The PDK used here is ASAP7 with modified .lib files: the timing, capacitance and power values were changed, while the .lef, .gds and wire RC files are unchanged. All results below are for the modified .lib, and differ from what the original PDK gives.

**config.mk**
```make
export PLATFORM = asap7
export DESIGN_NAME = panel_programmer_flat
export DESIGN_NICKNAME = d
export VERILOG_FILES = /design/src/rtl/panel_pkg.sv /design/src/rtl/panel_programmer_if.sv /design/src/rtl/panel_debounce.sv /design/src/rtl/panel_programmer.sv /design/src/flat_wrapper.sv
export SDC_FILE = /design/constraint.sdc
export NUM_CORES = 1
export LEC_CHECK = 0
export ABC_CLOCK_PERIOD_IN_PS = 280
export BC_NLDM_LIB_FILES = /design/modified/asap7sc7p5t_AO_RVT_FF_nldm_211120.lib /design/modified/asap7sc7p5t_INVBUF_RVT_FF_nldm_220122.lib /design/modified/asap7sc7p5t_OA_RVT_FF_nldm_211120.lib /design/modified/asap7sc7p5t_SIMPLE_RVT_FF_nldm_211120.lib /design/modified/asap7sc7p5t_SEQ_RVT_FF_nldm_220123.lib
export BUFFER_PORTS_ARGS = -buffer_cell BUFx2_ASAP7_75t_R
export CAP_MARGIN = 0
export CORE_MARGIN = 1.5
export CORE_UTILIZATION = 45
export CORNER = BC
export CTS_BUF_LIST = BUFx4_ASAP7_75t_R
export DETAILED_ROUTE_END_ITERATION = 8
export PLACE_DENSITY = 0.71
export SLEW_MARGIN = 20
export SYNTH_ARGS = -nofsm -noshare
export SYNTH_HDL_FRONTEND = slang
export SYNTH_SLANG_ARGS = --single-unit
export TNS_END_PERCENT = 20
```
**constraint.sdc**
```tcl
# times in ps, capacitances in fF
create_clock -name clock -period 280 [get_ports clock]
set_input_delay 0 -clock clock [delete_from_list [all_inputs] [get_ports clock]]
set_output_delay 0 -clock clock [all_outputs]
set_load 10 [all_outputs]
```
**src/rtl/panel_pkg.sv**
```systemverilog
// Shared definitions for the panel programmer: default parameter values and
// the programming FSM state encoding.
package panel_pkg;

  localparam int unsigned DEF_DATA_W       = 8;
  localparam int unsigned DEF_ADDR_W       = 4;
  localparam int unsigned DEF_DEBOUNCE_CYC = 4;
  localparam int unsigned DEF_WRAP         = 0;

  typedef enum logic [2:0] {
    S_RUN,
    S_IDLE,
    S_PRESS,
    S_WRITE,
    S_RELEASE
  } panel_state_t;

endpackage

```
**src/rtl/panel_programmer_if.sv**
```systemverilog
// Program-memory write bus driven by the panel programmer.
//   mem_we    : one-cycle write strobe
//   mem_addr  : write address (programmer's pointer)
//   mem_wdata : write data
// master = programmer side, slave = memory side.
interface panel_programmer_if
  import panel_pkg::*;
#(
  parameter int unsigned DATA_W = DEF_DATA_W,
  parameter int unsigned ADDR_W = DEF_ADDR_W
);

  logic              mem_we;
  logic [ADDR_W-1:0] mem_addr;
  logic [DATA_W-1:0] mem_wdata;

  modport master (output mem_we, output mem_addr, output mem_wdata);
  modport slave  (input  mem_we, input  mem_addr, input  mem_wdata);

endinterface

```
**src/rtl/panel_debounce.sv**
```systemverilog
// Two-flop synchroniser followed by a debouncer for one asynchronous,
// possibly bouncy level input.
//   clock, reset_N : system clock, async active-low reset
//   din            : raw asynchronous input
//   level          : debounced level; changes only after the synchronised
//                    input has differed from it for DEBOUNCE_CYC cycles
module panel_debounce
  import panel_pkg::*;
#(
  parameter int unsigned DEBOUNCE_CYC = DEF_DEBOUNCE_CYC,
  parameter bit          RESET_LEVEL  = 1'b0
) (
  input  logic clock,
  input  logic reset_N,
  input  logic din,
  output logic level
);

  localparam int unsigned CNT_W = (DEBOUNCE_CYC > 1) ? $clog2(DEBOUNCE_CYC) : 1;
  localparam logic [CNT_W-1:0] CNT_LAST = CNT_W'(DEBOUNCE_CYC - 1);

  logic             sync1;
  logic             sync2;
  logic [CNT_W-1:0] cnt;

  always_ff @(posedge clock or negedge reset_N) begin
    if (!reset_N) begin
      sync1 <= RESET_LEVEL;
      sync2 <= RESET_LEVEL;
      level <= RESET_LEVEL;
      cnt   <= '0;
    end else begin
      sync1 <= din;
      sync2 <= sync1;
      // Any cycle where the input agrees with the accepted level restarts
      // the run; the level flips on the last cycle of an unbroken run.
      if (sync2 != level) begin
        if (cnt == CNT_LAST) begin
          level <= sync2;
          cnt   <= '0;
        end else begin
          cnt <= cnt + 1'b1;
        end
      end else begin
        cnt <= '0;
      end
    end
  end

endmodule

```
**src/rtl/panel_programmer.sv**
```systemverilog
// Front-panel program loader: in program mode each debounced button press
// writes the switch word to the next program-memory address; in run mode the
// CPU core is released from reset.
//   clock, reset_N : system clock, async active-low reset
//   mode           : slide switch, 1 = program, 0 = run (async)
//   prog_btn_N     : program button, 0 = pressed (async, bouncy)
//   addr_clr       : clear pointer and word count (honoured when idle)
//   data_in        : word from slide switches
//   mem            : program-memory write bus (master)
//   cpu_reset_N    : active-low CPU reset, released only while running
//   full           : DEPTH words written
//   word_count     : words written since last clear, saturating at DEPTH
//   last_data      : most recently written word
module panel_programmer
  import panel_pkg::*;
#(
  parameter int unsigned DATA_W       = DEF_DATA_W,
  parameter int unsigned ADDR_W       = DEF_ADDR_W,
  parameter int unsigned DEBOUNCE_CYC = DEF_DEBOUNCE_CYC,
  parameter int unsigned WRAP         = DEF_WRAP
) (
  input  logic                clock,
  input  logic                reset_N,
  input  logic                mode,
  input  logic                prog_btn_N,
  input  logic                addr_clr,
  input  logic [DATA_W-1:0]   data_in,
  panel_programmer_if.master  mem,
  output logic                cpu_reset_N,
  output logic                full,
  output logic [ADDR_W:0]     word_count,
  output logic [DATA_W-1:0]   last_data
);

  localparam logic [ADDR_W:0] DEPTH_CNT = {1'b1, {ADDR_W{1'b0}}};

  logic mode_db, mode_db_q;
  logic btn_db, btn_db_q;
  logic mode_rise, mode_fall, btn_fall;
  logic write_blocked;

  panel_state_t      state, next_state;
  logic [ADDR_W-1:0] pointer;
  logic [ADDR_W:0]   count;
  logic [DATA_W-1:0] wdata_r;
  logic [DATA_W-1:0] last_r;
  logic              we_r;
  logic              cpu_r;

  panel_debounce #(
    .DEBOUNCE_CYC (DEBOUNCE_CYC),
    .RESET_LEVEL  (1'b0)
  ) u_mode_db (
    .clock   (clock),
    .reset_N (reset_N),
    .din     (mode),
    .level   (mode_db)
  );

  panel_debounce #(
    .DEBOUNCE_CYC (DEBOUNCE_CYC),
    .RESET_LEVEL  (1'b1)
  ) u_btn_db (
    .clock   (clock),
    .reset_N (reset_N),
    .din     (prog_btn_N),
    .level   (btn_db)
  );

  assign mode_rise     = mode_db & ~mode_db_q;
  assign mode_fall     = ~mode_db & mode_db_q;
  assign btn_fall      = ~btn_db & btn_db_q;
  assign full          = (count == DEPTH_CNT);
  assign write_blocked = full && (WRAP == 0);

  always_comb begin
    next_state = state;
    if (mode_fall) begin
      next_state = S_RUN;
    end else begin
      unique case (state)
        S_RUN:     if (mode_rise) next_state = S_IDLE;
        // Edge, not level: entering idle with the button still held
        // must not start a write.
        S_IDLE:    if (btn_fall) next_state = S_PRESS;
        S_PRESS:   next_state = S_WRITE;
        S_WRITE:   next_state = S_RELEASE;
        S_RELEASE: if (btn_db) next_state = S_IDLE;
        default:   next_state = S_RUN;
      endcase
    end
  end

  always_ff @(posedge clock or negedge reset_N) begin
    if (!reset_N) begin
      state     <= S_RUN;
      mode_db_q <= 1'b0;
      btn_db_q  <= 1'b1;
      pointer   <= '0;
      count     <= '0;
      wdata_r   <= '0;
      last_r    <= '0;
      we_r      <= 1'b0;
      cpu_r     <= 1'b0;
    end else begin
      state     <= next_state;
      mode_db_q <= mode_db;
      btn_db_q  <= btn_db;

      // Strobe registered on entry to S_WRITE so it spans exactly that state.
      we_r  <= (next_state == S_WRITE) && !write_blocked;
      // Held low on the entry cycle so release lags S_RUN entry by one cycle,
      // and dropped together with the state on leaving S_RUN.
      cpu_r <= (state == S_RUN) && (next_state == S_RUN);

      if (state == S_IDLE && next_state == S_PRESS) begin
        wdata_r <= data_in;
      end

      if (state == S_RUN && next_state == S_IDLE) begin
        pointer <= '0;
        count   <= '0;
      end else if (state == S_IDLE && addr_clr) begin
        pointer <= '0;
        count   <= '0;
      end else if (state == S_WRITE && we_r) begin
        pointer <= pointer + 1'b1;
        if (count != DEPTH_CNT) begin
          count <= count + 1'b1;
        end
        last_r <= wdata_r;
      end
    end
  end

  assign mem.mem_we    = we_r;
  assign mem.mem_addr  = pointer;
  assign mem.mem_wdata = wdata_r;
  assign cpu_reset_N   = cpu_r;
  assign word_count    = count;
  assign last_data     = last_r;

endmodule

```
**src/flat_wrapper.sv**
```systemverilog
// flat-port wrapper written by rule: the top's interface ports become plain ports
module panel_programmer_flat import panel_pkg::*;
#(
  parameter int unsigned DATA_W       = DEF_DATA_W,
  parameter int unsigned ADDR_W       = DEF_ADDR_W,
  parameter int unsigned DEBOUNCE_CYC = DEF_DEBOUNCE_CYC,
  parameter int unsigned WRAP         = DEF_WRAP
)
  (clock, reset_N, mode, prog_btn_N, addr_clr, data_in, cpu_reset_N, full, word_count, last_data, mem_mem_we, mem_mem_addr, mem_mem_wdata);
  panel_programmer_if #(.DATA_W(DATA_W), .ADDR_W(ADDR_W)) mem_i ();
  input  logic clock;
  input  logic reset_N;
  input  logic mode;
  input  logic prog_btn_N;
  input  logic addr_clr;
  input  logic [DATA_W-1:0] data_in;
  output logic cpu_reset_N;
  output logic full;
  output logic [ADDR_W:0] word_count;
  output logic [DATA_W-1:0] last_data;
  output wire logic [$bits(mem_i.mem_we)-1:0] mem_mem_we;
  output wire logic [$bits(mem_i.mem_addr)-1:0] mem_mem_addr;
  output wire logic [$bits(mem_i.mem_wdata)-1:0] mem_mem_wdata;
  assign mem_mem_we = mem_i.mem_we;
  assign mem_mem_addr = mem_i.mem_addr;
  assign mem_mem_wdata = mem_i.mem_wdata;
  panel_programmer #(.DATA_W(DATA_W), .ADDR_W(ADDR_W), .DEBOUNCE_CYC(DEBOUNCE_CYC), .WRAP(WRAP)) u_core (.clock(clock), .reset_N(reset_N), .mode(mode), .prog_btn_N(prog_btn_N), .addr_clr(addr_clr), .data_in(data_in), .mem(mem_i), .cpu_reset_N(cpu_reset_N), .full(full), .word_count(word_count), .last_data(last_data));
endmodule
```
**asap7_excerpts/config.mk**
```make
# From asap7/config.mk (excerpt)
# The design's config.mk overrides what is set with ?=.
export DONT_USE_CELLS          = *x1p*_ASAP7* *xp*_ASAP7*
export DONT_USE_CELLS          += SDF* ICG*
export IO_PLACER_H             ?= M4
export IO_PLACER_V             ?= M5
export PLACE_DENSITY ?= 0.60
export MIN_ROUTING_LAYER       ?= M2
export MIN_CLK_ROUTING_LAYER   ?= M4
export MAX_ROUTING_LAYER       ?= M7
```
**asap7_excerpts/tech.lef**
```lef
# From asap7/lef/asap7_tech_1x_201209.lef (excerpt)
LAYER M1
  TYPE ROUTING ;
  DIRECTION VERTICAL ;
  PITCH 0.036 ;
  WIDTH 0.018 ;
END M1
LAYER M2
  TYPE ROUTING ;
  DIRECTION HORIZONTAL ;
  WIDTH 0.018 ;
  PITCH 0.045 0.036 ;
END M2
LAYER M3
  TYPE ROUTING ;
  DIRECTION VERTICAL ;
  PITCH 0.036 ;
  WIDTH 0.018 ;
END M3
LAYER M4
  TYPE ROUTING ;
  DIRECTION HORIZONTAL ;
  PITCH 0.048 ;
  WIDTH 0.024 ;
END M4
LAYER M5
  TYPE ROUTING ;
  DIRECTION VERTICAL ;
  PITCH 0.048 ;
  WIDTH 0.024 ;
END M5
LAYER M6
  TYPE ROUTING ;
  DIRECTION HORIZONTAL ;
  PITCH 0.064 ;
  WIDTH 0.032 ;
END M6
LAYER M7
  TYPE ROUTING ;
  DIRECTION VERTICAL ;
  PITCH 0.064 ;
  WIDTH 0.032 ;
  TYPE ROUTING ;
  DIRECTION VERTICAL ;
END M7
# From asap7/lef/asap7sc7p5t_28_R_1x_220121a.lef (excerpt)
SITE asap7sc7p5t
  CLASS CORE ;
  SIZE 0.054 BY 0.270 ;
END asap7sc7p5t
```
**asap7_excerpts/setRC.tcl**
```tcl
# From asap7/setRC.tcl (excerpt)
# kohm/um and fF/um, for estimates until the routed wires are extracted.
set_layer_rc -layer M2 -resistance 4.62311E-02 -capacitance 1.84542E-01
set_layer_rc -layer M3 -resistance 3.63251E-02 -capacitance 1.53955E-01
set_layer_rc -layer M4 -resistance 2.03083E-02 -capacitance 1.89434E-01
set_layer_rc -layer M5 -resistance 1.93005E-02 -capacitance 1.71593E-01
set_layer_rc -layer M6 -resistance 1.18619E-02 -capacitance 1.76146E-01
set_layer_rc -layer M7 -resistance 1.25311E-02 -capacitance 1.47030E-01
set_wire_rc -signal -resistance 3.23151E-02 -capacitance 1.73323E-01
set_wire_rc -clock -resistance 5.13971E-02 -capacitance 1.44549E-01
```
**asap7_excerpts/modified/cells.lib**
```liberty
/* modified .lib (not the original values) */
/* Excerpt of the modified library that the flow read. It holds, for a selection of cell families,
   the type with the most instances after synthesis of run 1. It also covers part of the worst setup
   path after synthesis of run 1. Some of that path's arcs have their delay table, with only the
   index points near the path's slews and loads. The other tables are samples, cut to their first
   index points. Units and nominal conditions, the same in each file, are given once. Everything
   else is left out. */
/* /design/modified/asap7sc7p5t_AO_RVT_FF_nldm_211120.lib (modified) */
library (asap7sc7p5t_AO_RVT_FF_nldm_211120) {
  delay_model : table_lookup;
  capacitive_load_unit (1,ff);
  leakage_power_unit : "1pW";
  time_unit : "1ps";
  voltage_unit : "1V";
  nom_voltage : 0.77;
  lu_table_template (delay_template_7x7_x1) {
    variable_1 : input_net_transition;
    variable_2 : total_output_net_capacitance;
  }
  cell (AO21x1_ASAP7_75t_R) {
    area : 0.08748;
    leakage_power () {
      value : 63.1516;
    }
    pin (Y) {
      direction : output;
      function : "(A1 * A2) + (B)";
      timing () {
        related_pin : "A1";
        timing_sense : positive_unate;
        timing_type : combinational;
        cell_rise (delay_template_7x7_x1) {
          index_1 ("5, 10");
          index_2 ("0.72, 1.44");
          values ( \
            "12.3055, 14.5756", \
            "13.1817, 15.4555" \
          );
        }
      }
    }
    pin (A1) {
      direction : input;
      capacitance : 0.595208;
      rise_capacitance : 0.595208;
      fall_capacitance : 0.587133;
    }
    pin (A2) {
      direction : input;
      capacitance : 0.608806;
      rise_capacitance : 0.608806;
      fall_capacitance : 0.608641;
    }
    pin (B) {
      direction : input;
      capacitance : 0.609084;
      rise_capacitance : 0.601745;
      fall_capacitance : 0.609084;
    }
  }
}
/* /design/modified/asap7sc7p5t_INVBUF_RVT_FF_nldm_220122.lib (modified) */
library (asap7sc7p5t_INVBUF_RVT_FF_nldm_211120) {
  lu_table_template (delay_template_7x7_x1) {
    variable_1 : input_net_transition;
    variable_2 : total_output_net_capacitance;
  }
  power_lut_template (power_template_7x7_x1) {
    variable_1 : input_transition_time;
    variable_2 : total_output_net_capacitance;
  }
  cell (BUFx2_ASAP7_75t_R) {
    area : 0.0729;
    leakage_power () {
      value : 103.505;
    }
    pin (Y) {
      direction : output;
      function : "A";
      timing () {
        related_pin : "A";
        timing_sense : positive_unate;
        timing_type : combinational;
        cell_rise (delay_template_7x7_x1) {
          index_1 ("5, 10, 20");
          index_2 ("1.44, 2.88");
          values ( \
            "10.1381, 11.9652", \
            "11.3563, 13.1787", \
            "13.5151, 15.3262" \
          );
        }
      }
    }
    pin (A) {
      direction : input;
      capacitance : 0.634746;
      rise_capacitance : 0.634746;
      fall_capacitance : 0.634377;
    }
  }
  cell (INVx1_ASAP7_75t_R) {
    area : 0.04374;
    leakage_power () {
      value : 52.5121;
    }
    pin (Y) {
      direction : output;
      function : "!A";
      timing () {
        related_pin : "A";
        timing_sense : negative_unate;
        timing_type : combinational;
        cell_rise (delay_template_7x7_x1) {
          index_1 ("10, 20, 40, 80");
          index_2 ("2.88, 5.76, 11.52");
          values ( \
            "15.987, 25.6385, 44.7923", \
            "20.4144, 30.0709, 49.1639", \
            "27.2297, 38.8729, 58.2685", \
            "36.6535, 52.3282, 75.8107" \
          );
        }
        cell_fall (delay_template_7x7_x1) {
          index_1 ("20, 40");
          index_2 ("11.52, 23.04, 46.08");
          values ( \
            "43.733, 77.5155, 145.011", \
            "51.9518, 85.6892, 153.068" \
          );
        }
      }
      internal_power () {
        related_pin : "A";
        rise_power (power_template_7x7_x1) {
          index_1 ("5, 10");
          index_2 ("0.72, 1.44");
          values ( \
            "0.167042, 0.172038", \
            "0.160833, 0.163839" \
          );
        }
      }
    }
    pin (A) {
      direction : input;
      capacitance : 0.806785;
      rise_capacitance : 0.80674;
      fall_capacitance : 0.806785;
    }
  }
}
/* /design/modified/asap7sc7p5t_OA_RVT_FF_nldm_211120.lib (modified) */
library (asap7sc7p5t_OA_RVT_FF_nldm_211120) {
  lu_table_template (delay_template_7x7_x1) {
    variable_1 : input_net_transition;
    variable_2 : total_output_net_capacitance;
  }
  cell (OA21x2_ASAP7_75t_R) {
    area : 0.10206;
    leakage_power () {
      value : 174.038;
    }
    pin (Y) {
      direction : output;
      function : "(A1 * B) + (A2 * B)";
      timing () {
        related_pin : "A1";
        timing_sense : positive_unate;
        timing_type : combinational;
        cell_rise (delay_template_7x7_x1) {
          index_1 ("5, 10");
          index_2 ("1.44, 2.88, 5.76");
          values ( \
            "12.1507, 14.1166, 17.4842", \
            "13.286, 15.2525, 18.6174" \
          );
        }
      }
    }
    pin (A1) {
      direction : input;
      capacitance : 0.525603;
      rise_capacitance : 0.518602;
      fall_capacitance : 0.525603;
    }
    pin (A2) {
      direction : input;
      capacitance : 0.551216;
      rise_capacitance : 0.551216;
      fall_capacitance : 0.551158;
    }
    pin (B) {
      direction : input;
      capacitance : 0.540873;
      rise_capacitance : 0.540873;
      fall_capacitance : 0.534864;
    }
  }
}
/* /design/modified/asap7sc7p5t_SIMPLE_RVT_FF_nldm_211120.lib (modified) */
library (asap7sc7p5t_SIMPLE_RVT_FF_nldm_250407) {
  lu_table_template (delay_template_7x7) {
    variable_1 : input_net_transition;
    variable_2 : total_output_net_capacitance;
  }
  power_lut_template (power_template_7x7) {
    variable_1 : input_transition_time;
    variable_2 : total_output_net_capacitance;
  }
  cell (AND3x1_ASAP7_75t_R) {
    area : 0.08748;
    cell_leakage_power : 59.9685;
    leakage_power () {
      value : 59.9685;
    }
    pin (Y) {
      direction : output;
      function : "(A * B * C)";
      timing () {
        related_pin : "A";
        timing_sense : positive_unate;
        timing_type : combinational;
        cell_rise (delay_template_7x7) {
          index_1 ("5, 10");
          index_2 ("0.72, 1.44, 2.88");
          values ( \
            "13.6292, 15.8443, 19.6268", \
            "14.7158, 16.9186, 20.6951" \
          );
        }
      }
      internal_power () {
        related_pin : "C";
        rise_power (power_template_7x7) {
          index_1 ("5, 10, 20");
          index_2 ("0.72, 1.44, 2.88");
          values ( \
            "0.43455, 0.446351, 0.460591", \
            "0.421736, 0.43341, 0.447695", \
            "0.409848, 0.417485, 0.43021" \
          );
        }
      }
    }
    pin (A) {
      direction : input;
      capacitance : 0.561857;
      rise_capacitance : 0.561083;
      fall_capacitance : 0.561857;
    }
    pin (B) {
      direction : input;
      capacitance : 0.526704;
      rise_capacitance : 0.526704;
      fall_capacitance : 0.517097;
    }
    pin (C) {
      direction : input;
      capacitance : 0.555059;
      rise_capacitance : 0.555059;
      fall_capacitance : 0.544791;
    }
  }
  cell (NAND2x1_ASAP7_75t_R) {
    area : 0.08748;
    cell_leakage_power : 119.757;
    leakage_power () {
      value : 119.757;
    }
    pin (Y) {
      direction : output;
      function : "(!A) + (!B)";
      timing () {
        related_pin : "A";
        timing_sense : negative_unate;
        timing_type : combinational;
        cell_rise (delay_template_7x7) {
          index_1 ("5, 10");
          index_2 ("0.72, 1.44");
          values ( \
            "8.06514, 10.1475", \
            "9.76974, 11.8645" \
          );
        }
      }
    }
    pin (A) {
      direction : input;
      capacitance : 1.35951;
      rise_capacitance : 1.35951;
      fall_capacitance : 1.31709;
    }
    pin (B) {
      direction : input;
      capacitance : 1.36149;
      rise_capacitance : 1.35946;
      fall_capacitance : 1.36149;
    }
  }
  cell (NOR2x1_ASAP7_75t_R) {
    area : 0.08748;
    cell_leakage_power : 55.0475;
    leakage_power () {
      value : 55.0475;
    }
    pin (Y) {
      direction : output;
      function : "(!A * !B)";
      timing () {
        related_pin : "A";
        timing_sense : negative_unate;
        timing_type : combinational;
        cell_rise (delay_template_7x7) {
          index_1 ("5, 10, 20");
          index_2 ("0.72, 1.44");
          values ( \
            "6.45256, 8.24906", \
            "7.61158, 9.46542", \
            "9.10477, 11.3151" \
          );
        }
      }
    }
    pin (A) {
      direction : input;
      capacitance : 1.40538;
      rise_capacitance : 1.35805;
      fall_capacitance : 1.40538;
    }
    pin (B) {
      direction : input;
      capacitance : 1.42441;
      rise_capacitance : 1.42441;
      fall_capacitance : 1.42188;
    }
  }
  cell (OR4x1_ASAP7_75t_R) {
    area : 0.10206;
    cell_leakage_power : 71.7046;
    leakage_power () {
      value : 71.7046;
    }
    pin (Y) {
      direction : output;
      function : "(A) + (B) + (C) + (D)";
    }
    pin (A) {
      direction : input;
      capacitance : 0.821163;
      rise_capacitance : 0.821163;
      fall_capacitance : 0.819225;
    }
    pin (B) {
      direction : input;
      capacitance : 0.767056;
      rise_capacitance : 0.75268;
      fall_capacitance : 0.767056;
    }
    pin (C) {
      direction : input;
      capacitance : 0.765418;
      rise_capacitance : 0.749583;
      fall_capacitance : 0.765418;
    }
    pin (D) {
      direction : input;
      capacitance : 0.788054;
      rise_capacitance : 0.770838;
      fall_capacitance : 0.788054;
    }
  }
  cell (OR5x1_ASAP7_75t_R) {
    area : 0.11664;
    pin (Y) {
      direction : output;
      function : "(A) + (B) + (C) + (D) + (E)";
      timing () {
        related_pin : "A";
        timing_sense : positive_unate;
        timing_type : combinational;
        cell_fall (delay_template_7x7) {
          index_1 ("80, 160");
          index_2 ("1.44, 2.88");
          values ( \
            "63.7597, 71.2927", \
            "80.3632, 87.9877" \
          );
        }
      }
    }
    pin (A) {
      direction : input;
      capacitance : 0.709175;
      rise_capacitance : 0.709175;
      fall_capacitance : 0.706795;
    }
    pin (B) {
      direction : input;
      capacitance : 0.653097;
      rise_capacitance : 0.638855;
      fall_capacitance : 0.653097;
    }
    pin (C) {
      direction : input;
      capacitance : 0.650593;
      rise_capacitance : 0.635659;
      fall_capacitance : 0.650593;
    }
    pin (D) {
      direction : input;
      capacitance : 0.6511;
      rise_capacitance : 0.635006;
      fall_capacitance : 0.6511;
    }
    pin (E) {
      direction : input;
      capacitance : 0.702061;
      rise_capacitance : 0.684943;
      fall_capacitance : 0.702061;
    }
  }
  cell (TIEHIx1_ASAP7_75t_R) {
    area : 0.04374;
    cell_leakage_power : 0.78701;
    leakage_power () {
      value : 0.78701;
    }
    pin (H) {
      direction : output;
      function : "1";
    }
  }
  cell (XOR2x2_ASAP7_75t_R) {
    area : 0.16038;
    cell_leakage_power : 135.639;
    leakage_power () {
      value : 135.639;
    }
    pin (Y) {
      direction : output;
      function : "(A * !B) + (!A * B)";
      timing () {
        related_pin : "A";
        timing_sense : non_unate;
        timing_type : combinational;
        cell_rise (delay_template_7x7) {
          index_1 ("5, 10");
          index_2 ("1.44, 2.88, 5.76");
          values ( \
            "26.0527, 28.9684, 33.9319", \
            "27.7076, 30.628, 35.5905" \
          );
        }
      }
    }
    pin (A) {
      direction : input;
      capacitance : 1.01574;
      rise_capacitance : 0.937093;
      fall_capacitance : 1.01574;
    }
    pin (B) {
      direction : input;
      capacitance : 1.10337;
      rise_capacitance : 1.10337;
      fall_capacitance : 1.0967;
    }
  }
}
/* /design/modified/asap7sc7p5t_SEQ_RVT_FF_nldm_220123.lib (modified) */
library (asap7sc7p5t_SEQ_RVT_FF_nldm_220123) {
  lu_table_template (delay_template_7x7) {
    variable_1 : input_net_transition;
    variable_2 : total_output_net_capacitance;
  }
  power_lut_template (passive_power_template_7x1) {
    variable_1 : input_transition_time;
  }
  cell (DFFASRHQNx1_ASAP7_75t_R) {
    area : 0.37908;
    leakage_power () {
      value : 268.846;
    }
    pin (QN) {
      direction : output;
      function : "IQN";
      timing () {
        related_pin : "CLK";
        timing_sense : non_unate;
        timing_type : rising_edge;
        cell_rise (delay_template_7x7) {
          index_1 ("5, 10, 20");
          index_2 ("2.88, 5.76, 11.52");
          values ( \
            "41.6749, 50.3851, 65.2018", \
            "43.0501, 51.7585, 66.6085", \
            "45.487, 54.1981, 69.0425" \
          );
        }
      }
    }
    pin (CLK) {
      direction : input;
      capacitance : 0.4629;
      rise_capacitance : 0.4629;
      fall_capacitance : 0.462721;
      internal_power () {
        when : "(!D * !RESETN * !SETN * !QN)";
        rise_power (passive_power_template_7x1) {
          index_1 ("5, 10");
          values ( \
            "0.311085, 0.306584" \
          );
        }
      }
    }
    pin (D) {
      direction : input;
      capacitance : 0.573555;
      rise_capacitance : 0.573555;
      fall_capacitance : 0.57087;
    }
    pin (RESETN) {
      direction : input;
      capacitance : 0.738676;
      rise_capacitance : 0.738676;
      fall_capacitance : 0.736279;
    }
    pin (SETN) {
      direction : input;
      capacitance : 1.0713;
      rise_capacitance : 1.06914;
      fall_capacitance : 1.0713;
    }
    ff (IQN,IQNN) {
      clear : "!SETN";
      clocked_on : "CLK";
      next_state : "!D";
      preset : "!RESETN";
    }
  }
}
```
# results with the modified .lib
# Use of the excerpt's cells after synthesis of run 1
# synth_cell_usage
lib_cell	n	area_um2
DFFASRHQNx1	42	15.921
INVx1	37	1.618
AND3x1	20	1.750
NAND2x1	13	1.137
OA21x2	12	1.225
AO21x1	12	1.050
NOR2x1	6	0.525
BUFx2	6	0.437
XOR2x2	4	0.642
OR4x1	4	0.408
OR5x1	3	0.350
TIEHIx1	1	0.044
types not in the excerpt (12)	33	3.543
total	193	28.650

# Worst setup path after synthesis of run 1, arc by arc
# No wires, ideal clock.
# synth_launch
path_kind	reg2out
launch_clk_at_ps	0.0
# synth_path_arcs
lib_cell	pins	edges	input_transition_ps	fanout	output_load_fF	cell_delay_ps	t_out_ps
DFFASRHQNx1	CLK -> QN	rise -> rise	0.0	4	3.54	42.3	42.3
INVx1	A -> Y	rise -> fall	28.1	5	13.06	51.6	93.9
OR5x1	A -> Y	fall -> fall	84.4	3	1.69	66.0	159.9
INVx1	A -> Y	fall -> rise	25.6	1	10.00	46.7	206.5
# synth_path_end
arrival_time_ps	206.5
required_time_ps	280.0
slack_ps	73.5

# results with the modified .lib
==> results of run 1 <==
## final cells by class
type                       count  area [um2]  area share [%]
clock buffer                   5       0.510            1.36
clock inverter                 3       0.204           0.542
inverter                      37        1.62            4.30
multi-input combinational    105        10.5            27.8
sequential                    42        15.9            42.3
tap                           58        1.69            4.49
tie                           42        1.84            4.88
timing repair buffer          74        5.41            14.4
## repair_timing
action,CTS,global route
endpoints found under the hold margin,57,0
hold buffers,33,0
endpoints found under the setup margin,0,0
setup buffers,0,0
## worst min-delay path: stages
cell   delay [ps]
BUFx2           8
BUFx2           9
BUFx2           9
BUFx2           9
BUFx2           9
## cells in the final DEF (no fill, tap or decap), types with 3 or more instances in the layout
master        n
OR4x1         4
AND2x2       11
INVx1        37
AO21x1       12
BUFx2        73
OA211x2       5
DFFASRHQNx1  42
NAND2x1      13
NOR2x1        6
OA21x2       12
AND3x1       20
TIEHIx1      42
OAI21x1       3
BUFx4         5
OR5x1         3
XOR2x2        4
## metal layers
metal | vias to the layer above | track usage [%] | wire (um)
M7 | - | 0 | 0
M5 | 0 | 2.95 | 36
M4 | 38 | 1.71 | 41
M6 | 0 | 0 | 0
M1 | 806 | - | -
M3 | 114 | 10.7 | 263
M2 | 1118 | 11.3 | 185
## cell families after synthesis
kind of cell    Yosys count
xor+xnor                  6
other cells               1
simple gates             64
flops                    42
buf+inv                  45
compound gates           35
## worst max-delay path by stage
stage,cells after the start,from,endpoint,slack (ps)
after floorplan,3,u_core.word_count[0]$_DFFE_PN0P_,full,73
after global placement,4,u_core.state[2]$_DFF_PN0_,u_core.word_count[3]$_DFFE_PN0P_,80
after detailed placement,4,u_core.state[2]$_DFF_PN0_,u_core.word_count[3]$_DFFE_PN0P_,76
after CTS,4,u_core.state[2]$_DFF_PN0_,u_core.word_count[3]$_DFFE_PN0P_,74
after global routing,4,u_core.state[2]$_DFF_PN0_,u_core.word_count[3]$_DFFE_PN0P_,66
final,4,u_core.state[2]$_DFF_PN0_,u_core.word_count[3]$_DFFE_PN0P_,75
## through the flow
stage | hold slack, ps | total power [uW] | instance area [um2]
3_3_place_gp | -0.343 | 851 | 34.5
6_report | 1.60 | 987 | 37.6
3_5_place_dp | -0.285 | 854 | 34.5
5_1_grt | 0.946 | 1020 | 37.6
2_1_floorplan | -23.2 | 777 | 30.4
4_1_cts | 0.495 | 992 | 37.6
## state kept, by name, summed over array words and instances (netlist names)
signal,flops
u_core.u_btn_db.sync2,1
u_core.u_mode_db.sync1,1
u_core.mode_db_q,1
u_core.cpu_reset_N,1
u_core.u_btn_db.cnt,2
u_core.btn_db_q,1
u_core.mem.mem_we,1
u_core.mem.mem_addr,4
u_core.u_mode_db.sync2,1
u_core.u_btn_db.sync1,1
u_core.state,3
u_core.u_mode_db.cnt,2
u_core.u_btn_db.level,1
u_core.word_count,5
u_core.mem.mem_wdata,8
u_core.u_mode_db.level,1
u_core.last_data,8
## power by group through the flow
stage | clock [uW] | combinational (uW) | sequential, uW
6_report | 125 | 527 | 335
3_3_place_gp | 0 | 512 | 338
3_5_place_dp | 0 | 514 | 340
2_1_floorplan | 0 | 453 | 323
5_1_grt | 134 | 546 | 340
4_1_cts | 127 | 530 | 335
==> flow_metrics.tcl, run 1 <==
set metrics [dict create \
    layout_setup_ws_ps 74.7 \
    worstHoldPathCells 5 \
    cp_cell_sequence "INVx1 -> OR5x1 -> XNOR2x2 -> AND2x2" \
    gp_congestion 0.505 \
    drt_iter0_markers 37 \
    vdd_ir_drop_max_v 0.00581 \
    final_util_pct 60.6 \
    die-area_um2 121 \
    avgSynthCellArea_um2 0.148 \
    ios 41 \
    switching_share_pct 45.1 \
    dpl_worst_slack_ps 76.3 \
    critPathBufInv 1 \
    fillers 343 \
    synth-compound-area-share_pct 12.8 \
    yosysMostFrequentCell "DFFASRHQNx1" \
    vias 2076 \
    slowest_delay_ps 67 \
    critical_path_required_ps 302 \
    cp-end-kind "register" \
    cts_tree "done" \
    overflow 0 \
    die_w_um 11.0 \
    r2r-start "u_core.state[2]$_DFF_PN0_" \
    synth_area_um2 28.7 \
    setup_tns_ps 0 \
    path_max_fanout 11 \
    hp-start "prog_btn_N" \
    criticalPathCategory "register to register" \
    first_pass_iters 2 \
    ys_top_cells_by_count "DFFASRHQNx1, INVx1, AND3x1" \
    slew_viol_final 0 \
    cts-resized-gates 0 \
    hold_viol_final 0 \
    rsz0062_at_grt "no" \
    die_h_um 11.0 \
    post-dp-hpwl_um 374 \
    initial_core_util_pct 46.1 \
    maxCapViolCount 0 \
    num_rows 29 \
    clk_latency_ps 33 \
    fin_skew_ps 1.83 \
    power_frac_clock_pct 12.7 \
    stdcell_count 366 \
    clk_pin_slew_ps 14 \
    place_inst 325 \
    leakage_uw 0.0220 \
    r2r_end "u_core.word_count[3]$_DFFE_PN0P_" \
    ys_seq_elements 42 \
    cts_buffer_depth 2 \
    startpoint_type "register" \
    synth-xor-area-share_pct 3.36 \
    core_area_um2 62.2 \
    synth_comb_area_leader "simple AND/OR/NAND/NOR gates" \
    worstPathArrival_ps 227 \
    cp_top_family "simple AND/OR/NAND/NOR gates" \
    hold_end "u_core.u_btn_db.sync1$_DFF_PN1_" \
    status "finished, final reports clean" \
    grt_pass1_wl_um 871 \
    hp-class "input port to register" \
    seq_area_frac_synth_pct 55.6 \
    reg2reg_depth 4 \
    cts_sinks 42 \
    fin_crit_ps 205 \
    worstMarginPinSlew_ps 99.6 \
    yosys_warnings 1 \
    internal_power_uw 541 \
    fmax_mhz 4870 \
    cts_root_buffer "BUFx4" \
    routedWlPerCell_um 1.44 \
    synth-simple-area-share_pct 20.3 \
    viasPerCell 5.67 \
    drt-total-wl_um 527 \
    setup_violations 0 \
    power_density_nw_per_um2 26200 \
    synth_top_area_share_pct 55.6 \
    nets 320 \
    gr-usage-all-layers_pct 5.42 \
    synthArstFlopShare_pct 100 \
    htreeDepth 2 \
    slew_headroom_pct 68.9 \
    switching_power_uw 445 \
    remaining_drc_errors 0 \
    synth_cell_types 24 \
    synth_adder_area_share_pct 0 \
    antenna_cells 0 \
    portBuffers 40 \
    synthToLayoutAreaGrowth_pct 31.4 \
    grt_max_degree 39 \
    antenna_left 0 \
    yosysTopAreaCell "DFFASRHQNx1" \
    grt_pass1_vias 1928 \
    pwr-share-seq_pct 33.9 \
    comb_power_share_pct 53.4 \
    synthFlopType "DFFASRHQNx1" \
    synth.area.top_cells "DFFASRHQNx1, AND3x1, INVx1, OA21x2, NAND2x1" \
    r2r_slack_ps 75 \
    drive_gt1_share_pct 38.6 \
    cts_made_buffers 5 \
    period_share_pct 73.3 \
    worst_path_max_delay_cell "OR5x1" \
    synthCells 193 \
]
Power figures use the tool's default switching activity.
==> inputs of run 2 (changes only) <==
--- a/config.mk
+++ b/config.mk
@@ -5,7 +5,7 @@
 export SDC_FILE = /design/constraint.sdc
 export NUM_CORES = 1
 export LEC_CHECK = 0
-export ABC_CLOCK_PERIOD_IN_PS = 280
+export ABC_CLOCK_PERIOD_IN_PS = 180
 export BC_NLDM_LIB_FILES = /design/modified/asap7sc7p5t_AO_RVT_FF_nldm_211120.lib /design/modified/asap7sc7p5t_INVBUF_RVT_FF_nldm_220122.lib /design/modified/asap7sc7p5t_OA_RVT_FF_nldm_211120.lib /design/modified/asap7sc7p5t_SIMPLE_RVT_FF_nldm_211120.lib /design/modified/asap7sc7p5t_SEQ_RVT_FF_nldm_220123.lib
 export BUFFER_PORTS_ARGS = -buffer_cell BUFx2_ASAP7_75t_R
 export CAP_MARGIN = 0
@@ -14,7 +14,7 @@
 export CORNER = BC
 export CTS_BUF_LIST = BUFx4_ASAP7_75t_R
 export DETAILED_ROUTE_END_ITERATION = 8
-export PLACE_DENSITY = 0.71
+export PLACE_DENSITY = 0.74
 export SLEW_MARGIN = 20
 export SYNTH_ARGS = -nofsm -noshare
 export SYNTH_HDL_FRONTEND = slang
==> constraint.sdc (replaced) <==
# times in ps, capacitances in fF
create_clock -name clock -period 180 [get_ports clock]
set_input_delay 0 -clock clock [delete_from_list [all_inputs] [get_ports clock]]
set_output_delay 0 -clock clock [all_outputs]
set_load 10 [all_outputs]
# results with the modified .lib
==> flow_metrics.tcl, run 2 (same netlist as run 1, synthesis figures left out) <==
set metrics [dict create \
    antenna_cells 0 \
    rsz0062_at_grt "yes" \
    nets 332 \
    drt-total-wl_um 529 \
    routedWlPerCell_um 1.40 \
    post-dp-hpwl_um 379 \
    cts_buffer_depth 2 \
    synthToLayoutAreaGrowth_pct 35.6 \
    hold_viol_final 0 \
    gp_congestion 0.535 \
    htreeDepth 2 \
    cts_root_buffer "BUFx4" \
    slew_headroom_pct 70.8 \
    slowest_delay_ps 59 \
    period_share_pct 100 \
    grt_pass1_wl_um 889 \
    die_w_um 11.0 \
    num_rows 29 \
    design_area_um2 38.8 \
    cts_made_buffers 5 \
    setup_violations 1 \
    place_inst 335 \
    cp-end-kind "output port" \
    vias 2102 \
    viasPerCell 5.56 \
    ios 41 \
    initial_core_util_pct 46.1 \
    status "complete, but fails checks" \
    worst_path_max_delay_cell "OR5x1" \
    fin_skew_ps 1.60 \
    setup_tns_ps -0.891 \
    stdcell_count 378 \
    critPathBufInv 4 \
    portBuffers 40 \
    r2r_slack_ps 0.7 \
    vdd_ir_drop_max_v 0.0102 \
    first_pass_iters 2 \
    worstMarginPinSlew_ps 93.5 \
    cts_sinks 42 \
    final_common_cell "BUFx2" \
    startpoint_type "register" \
    die_h_um 11.0 \
    drive_gt1_share_pct 41.9 \
    criticalPathCategory "register to output port" \
    hp-class "input port to register" \
    post_dp_cell_area_um2 35.5 \
    fin_crit_ps 181 \
    power_density_nw_per_um2 40300 \
    critical_path_required_ps 180 \
    worstPathArrival_ps 181 \
    path_max_fanout 3 \
    overflow 0 \
    fmax_mhz 5530 \
    clk_latency_ps 32 \
    remaining_drc_errors 0 \
    leakage_uw 0.0241 \
    cp_top_family "simple AND/OR/NAND/NOR gates" \
    layout_setup_ws_ps -0.891 \
    gr-usage-all-layers_pct 5.55 \
    antenna_left 0 \
    clk_pin_slew_ps 14 \
    core_area_um2 62.2 \
    grt_max_degree 39 \
    drt_iter0_markers 10 \
    cts_tree "done" \
    final_cell_mix "BUFx2, DFFASRHQNx1, TIEHIx1" \
    die-area_um2 121 \
    maxCapViolCount 0 \
    dpl_worst_slack_ps 2.38 \
    slew_viol_final 0 \
    violations "negative setup slack" \
    cp_cell_sequence "BUFx3 -> INVx4 -> OR5x1 -> INVx2 -> BUFx6f" \
    grt_pass1_vias 2009 \
]
-- run 2: cell types whose count changed in the layout (fill, tap and decap cells not counted) --
| cell | previous run | this run |
|---|---|---|
| BUFx6f | 0 | 1 |
| INVx4 | 0 | 1 |
| INVx1 | 37 | 34 |
| BUFx3 | 1 | 14 |
| BUFx2 | 73 | 71 |
| INVx3 | 2 | 1 |
| INVx2 | 1 | 4 |
-- run 2: worst reg2reg max path, delay by kind of cell, from the launching register on --
family           cells  stage delay (ps)
XOR/XNOR             1               28
flip-flops           1               40
AND/OR/NAND/NOR      3              100
-- run 2: repair_timing --
| item | 4_1_cts | 5_1_grt |
|---|---|---|
| setup buffers | 3 | 0 |
| pin swaps | 1 | 0 |
| endpoints found under the setup margin | 1 | 2 |
| hold buffers | 32 | 0 |
| endpoints found under the hold margin | 54 | 0 |
| resized for setup | 5 | 0 |
-- run 2: routing by layer --
metal / share of wire [%] / global-route usage, % / wire length (um) / vias to the layer above
M7: 0 / 0 / 0 / -
M6: 0 / 0 / 0 / 0
M5: 4.0 / 1.83 / 21 / 0
M4: 6.2 / 1.84 / 33 / 33
M3: 53 / 11.7 / 279 / 91
M2: 37 / 11.6 / 195 / 1148
M1: - / - / - / 830
-- run 2: cell type report --
type,count,area (um2)
clock buffers,5,0.510
multi-input cells,105,10.5
inverters,37,1.71
tie cells,42,1.84
fillers,349,23.3
flip-flops and latches,42,15.9
clock inverters,3,0.175
well taps,58,1.69
repair buffers,86,6.55
-- run 2: path summary, 6_finish.rpt --
path,start,end,cells after the start
worst min-delay path,prog_btn_N,u_core.u_btn_db.sync1$_DFF_PN1_,5
worst max register to register,u_core.word_count[1]$_DFFE_PN0P_,u_core.word_count[3]$_DFFE_PN0P_,4
worst min register to register,u_core.u_btn_db.sync1$_DFF_PN1_,u_core.u_btn_db.sync2$_DFF_PN1_,1
worst max-delay path,u_core.word_count[0]$_DFFE_PN0P_,full,5
min in group asynchronous,reset_N,u_core.u_btn_db.sync2$_DFF_PN1_,6
max in group asynchronous,reset_N,u_core.u_mode_db.cnt[1]$_DFF_PN0_,6
-- run 2: through the flow --
step	hold WS, ps	util (%)	total power [uW]
2_1_floorplan	-23.2	-	1210
3_3_place_gp	-0.324	57.0	1360
3_5_place_dp	-0.297	57.0	1360
4_1_cts	0.433	62.5	1570
5_1_grt	1.79	62.5	1610
6_report	1.91	62.5	1570
-- run 2: report_power, final --
| group | switching (uW) | leakage (uW) | internal [uW] | total [uW] |
|---|---|---|---|---|
| clock network | 109 | 0.000610 | 77.4 | 187 |
| logic | 496 | 0.0171 | 374 | 870 |
| registers | 92.1 | 0.00641 | 416 | 508 |
| total | 698 | 0.0241 | 868 | 1570 |
==> inputs of run 3 (changes only) <==
--- a/config.mk
+++ b/config.mk
@@ -5,6 +5,7 @@
 export SDC_FILE = /design/constraint.sdc
 export NUM_CORES = 1
 export LEC_CHECK = 0
+export ABC_AREA = 1
 export ABC_CLOCK_PERIOD_IN_PS = 180
 export BC_NLDM_LIB_FILES = /design/modified/asap7sc7p5t_AO_RVT_FF_nldm_211120.lib /design/modified/asap7sc7p5t_INVBUF_RVT_FF_nldm_220122.lib /design/modified/asap7sc7p5t_OA_RVT_FF_nldm_211120.lib /design/modified/asap7sc7p5t_SIMPLE_RVT_FF_nldm_211120.lib /design/modified/asap7sc7p5t_SEQ_RVT_FF_nldm_220123.lib
 export BUFFER_PORTS_ARGS = -buffer_cell BUFx2_ASAP7_75t_R
@@ -14,7 +15,7 @@
 export CORNER = BC
 export CTS_BUF_LIST = BUFx4_ASAP7_75t_R
 export DETAILED_ROUTE_END_ITERATION = 8
-export PLACE_DENSITY = 0.74
+export PLACE_DENSITY = 0.73
 export SLEW_MARGIN = 20
 export SYNTH_ARGS = -nofsm -noshare
 export SYNTH_HDL_FRONTEND = slang
# results with the modified .lib
==> flow_metrics.tcl, run 3 <==
set metrics [dict create \
    fmax_mhz 5950 \
    fin_skew_ps 2.27 \
    power_density_nw_per_um2 36800 \
    vdd_ir_drop_max_v 0.00683 \
    clk_latency_ps 33 \
    critPathBufInv 3 \
    slowest_delay_ps 45 \
    routedWlPerCell_um 1.37 \
    cts_tree "done" \
    final_cell_mix "BUFx2, INVx1, DFFASRHQNx1, TIEHIx1, OAI21x1" \
    grt_max_degree 39 \
    viasPerCell 5.30 \
    criticalPathCategory "register to output port" \
    synth.area.top_cells "DFFASRHQNx1, OAI21x1, INVx1, NOR2x1, AO21x1" \
    portBuffers 40 \
    overflow 0 \
    first_pass_iters 3 \
    maxCapViolCount 0 \
    die_w_um 11.2 \
    antenna_cells 0 \
    num_rows 29 \
    remaining_drc_errors 0 \
    antenna_left 0 \
    drive_gt1_share_pct 36.0 \
    gr-usage-all-layers_pct 5.63 \
    fin_crit_ps 168 \
    slew_headroom_pct 68.7 \
    gp_congestion 0.515 \
    synth_top_area_share_pct 52.5 \
    slew_viol_final 0 \
    cp-end-kind "output port" \
    clk_pin_slew_ps 16 \
    fillers 379 \
    synthToLayoutAreaGrowth_pct 32.6 \
    status "finished, final reports clean" \
    ys_seq_elements 42 \
    final_common_cell "BUFx2" \
    core_area_um2 63.8 \
    drt_iter0_markers 47 \
    post-dp-hpwl_um 380 \
    worstPathArrival_ps 168 \
    stdcell_count 394 \
    cts_made_buffers 5 \
    initial_core_util_pct 47.5 \
    cp_top_family "buffers and inverters" \
    die-area_um2 126 \
    seq_area_frac_synth_pct 52.5 \
    hold_buffers 42 \
    avgSynthCellArea_um2 0.146 \
    yosys_warnings 1 \
    critical_path_required_ps 180 \
    setup_tns_ps 0 \
    nets 348 \
    grt_pass1_wl_um 914 \
    synthArstFlopShare_pct 100 \
    hp-class "input port to register" \
    ios 41 \
    die_h_um 11.2 \
    synth_cell_types 27 \
    worstMarginPinSlew_ps 100 \
    design_area_um2 40.2 \
    leakage_uw 0.0238 \
    cp_cell_sequence "INVx2 -> NOR2x1 -> NAND2x1 -> INVx1 -> BUFx2" \
    cts_buffer_depth 2 \
    path_max_fanout 4 \
    hold_viol_final 0 \
    place_inst 344 \
    startpoint_type "register" \
    synth_area_um2 30.3 \
    post_dp_cell_area_um2 36.4 \
    rsz0062_at_grt "no" \
    grt_pass1_vias 2038 \
    worst_path_max_delay_cell "DFFASRHQNx1" \
    ys_top_cells_by_count "INVx1, DFFASRHQNx1, OAI21x1" \
    vias 2088 \
    period_share_pct 93.4 \
    drt-total-wl_um 540 \
    postCtsSetupBuffers 0 \
    htreeDepth 2 \
    synthCells 207 \
    yosysMostFrequentCell "INVx1" \
    cts_root_buffer "BUFx4" \
    setup_violations 0 \
    cts_sinks 42 \
    yosysTopAreaCell "DFFASRHQNx1" \
    cts-resized-gates 0 \
    synthFlopType "DFFASRHQNx1" \
]
## run 3: changes by cell type after synthesis, moves of 4 or more
cell     previous run  this run
INVx1              37        44
INVx2               0         5
AND2x2             11         7
OA211x2             5         0
BUFx2               6         1
OR4x1               4         0
NOR2x1              6        19
OAI21x1             3        26
AND3x1             20        10
OA21x2             12         2
NAND2x1            13         9
## run 3: where the power goes
part	internal, uW	leakage [uW]	total, uW	switching [uW]
Clock	77.5	0.000610	192	114
Sequential	391	0.00647	478	86.8
Combinational	296	0.0167	809	514
Total	764	0.0238	1480	715
## run 3: path summary, 6_finish.rpt
| path | start | to | slack [ps] | depth (start not counted) |
|---|---|---|---|---|
| min in group asynchronous | reset_N | u_core.u_btn_db.sync1$_DFF_PN1_ | 8 | 6 |
| setup reg to reg | u_core.state[2]$_DFF_PN0_ | u_core.cpu_reset_N$_DFF_PN0_ | 19 | 5 |
| max in group asynchronous | reset_N | u_core.u_mode_db.cnt[0]$_DFF_PN0_ | 132 | 6 |
| hold / removal | data_in[7] | u_core.mem.mem_wdata[7]$_DFFE_PN0P_ | 0.3 | 6 |
| hold reg to reg | u_core.u_mode_db.sync1$_DFF_PN0_ | u_core.u_mode_db.sync2$_DFF_PN0_ | 31 | 1 |
| setup / recovery | u_core.word_count[2]$_DFFE_PN0P_ | full | 12 | 5 |
## run 3: area by class of cell
type	count	area [um2]	area share [%]
Clock buffer	5	0.510	1.27
Tap cell	58	1.69	4.21
Inverter	53	2.54	6.31
Multi-Input combinational cell	105	11.1	27.7
Timing Repair Buffer	86	6.39	15.9
Sequential cell	42	15.9	39.6
Tie cell	42	1.84	4.57
Clock inverter	3	0.175	0.435
## run 3: through the flow
stage / setup slack, ps / hold WS, ps / util (%) / total power [uW]
after floorplan: 23.3 / -23.2 / - / 1180
after global placement: 26.1 / -0.348 / 57.1 / 1270
after detailed placement: 24.7 / -0.293 / 57.1 / 1270
after CTS: 11.7 / 1.34 / 62.9 / 1490
after global routing: 5.38 / 0.552 / 62.9 / 1530
final: 12.0 / 0.317 / 62.9 / 1480
## run 3: kinds of logic after synthesis
| kind of cell | Yosys count | synth area share (%) |
|---|---|---|
| simple gates | 56 | 17.9 |
| flops | 42 | 52.5 |
| buf+inv | 59 | 10.6 |
| other cells | 1 | 0.144 |
| compound gates | 46 | 17.2 |
| xor+xnor | 3 | 1.59 |
## run 3: layer usage
metal	track usage (%)	up-vias	wire length, um
M1	-	845	-
M2	11.9	1131	209
M3	11.7	90	268
M4	2.39	22	50
M5	1.43	0	10
M6	0	0	0
M7	0	-	0
## run 3: worst min-delay path, delay by kind of cell
family | cells | cell delay [ps]
AOI/OAI and AO/OA | 1 | 4
buffers and inverters | 5 | 42
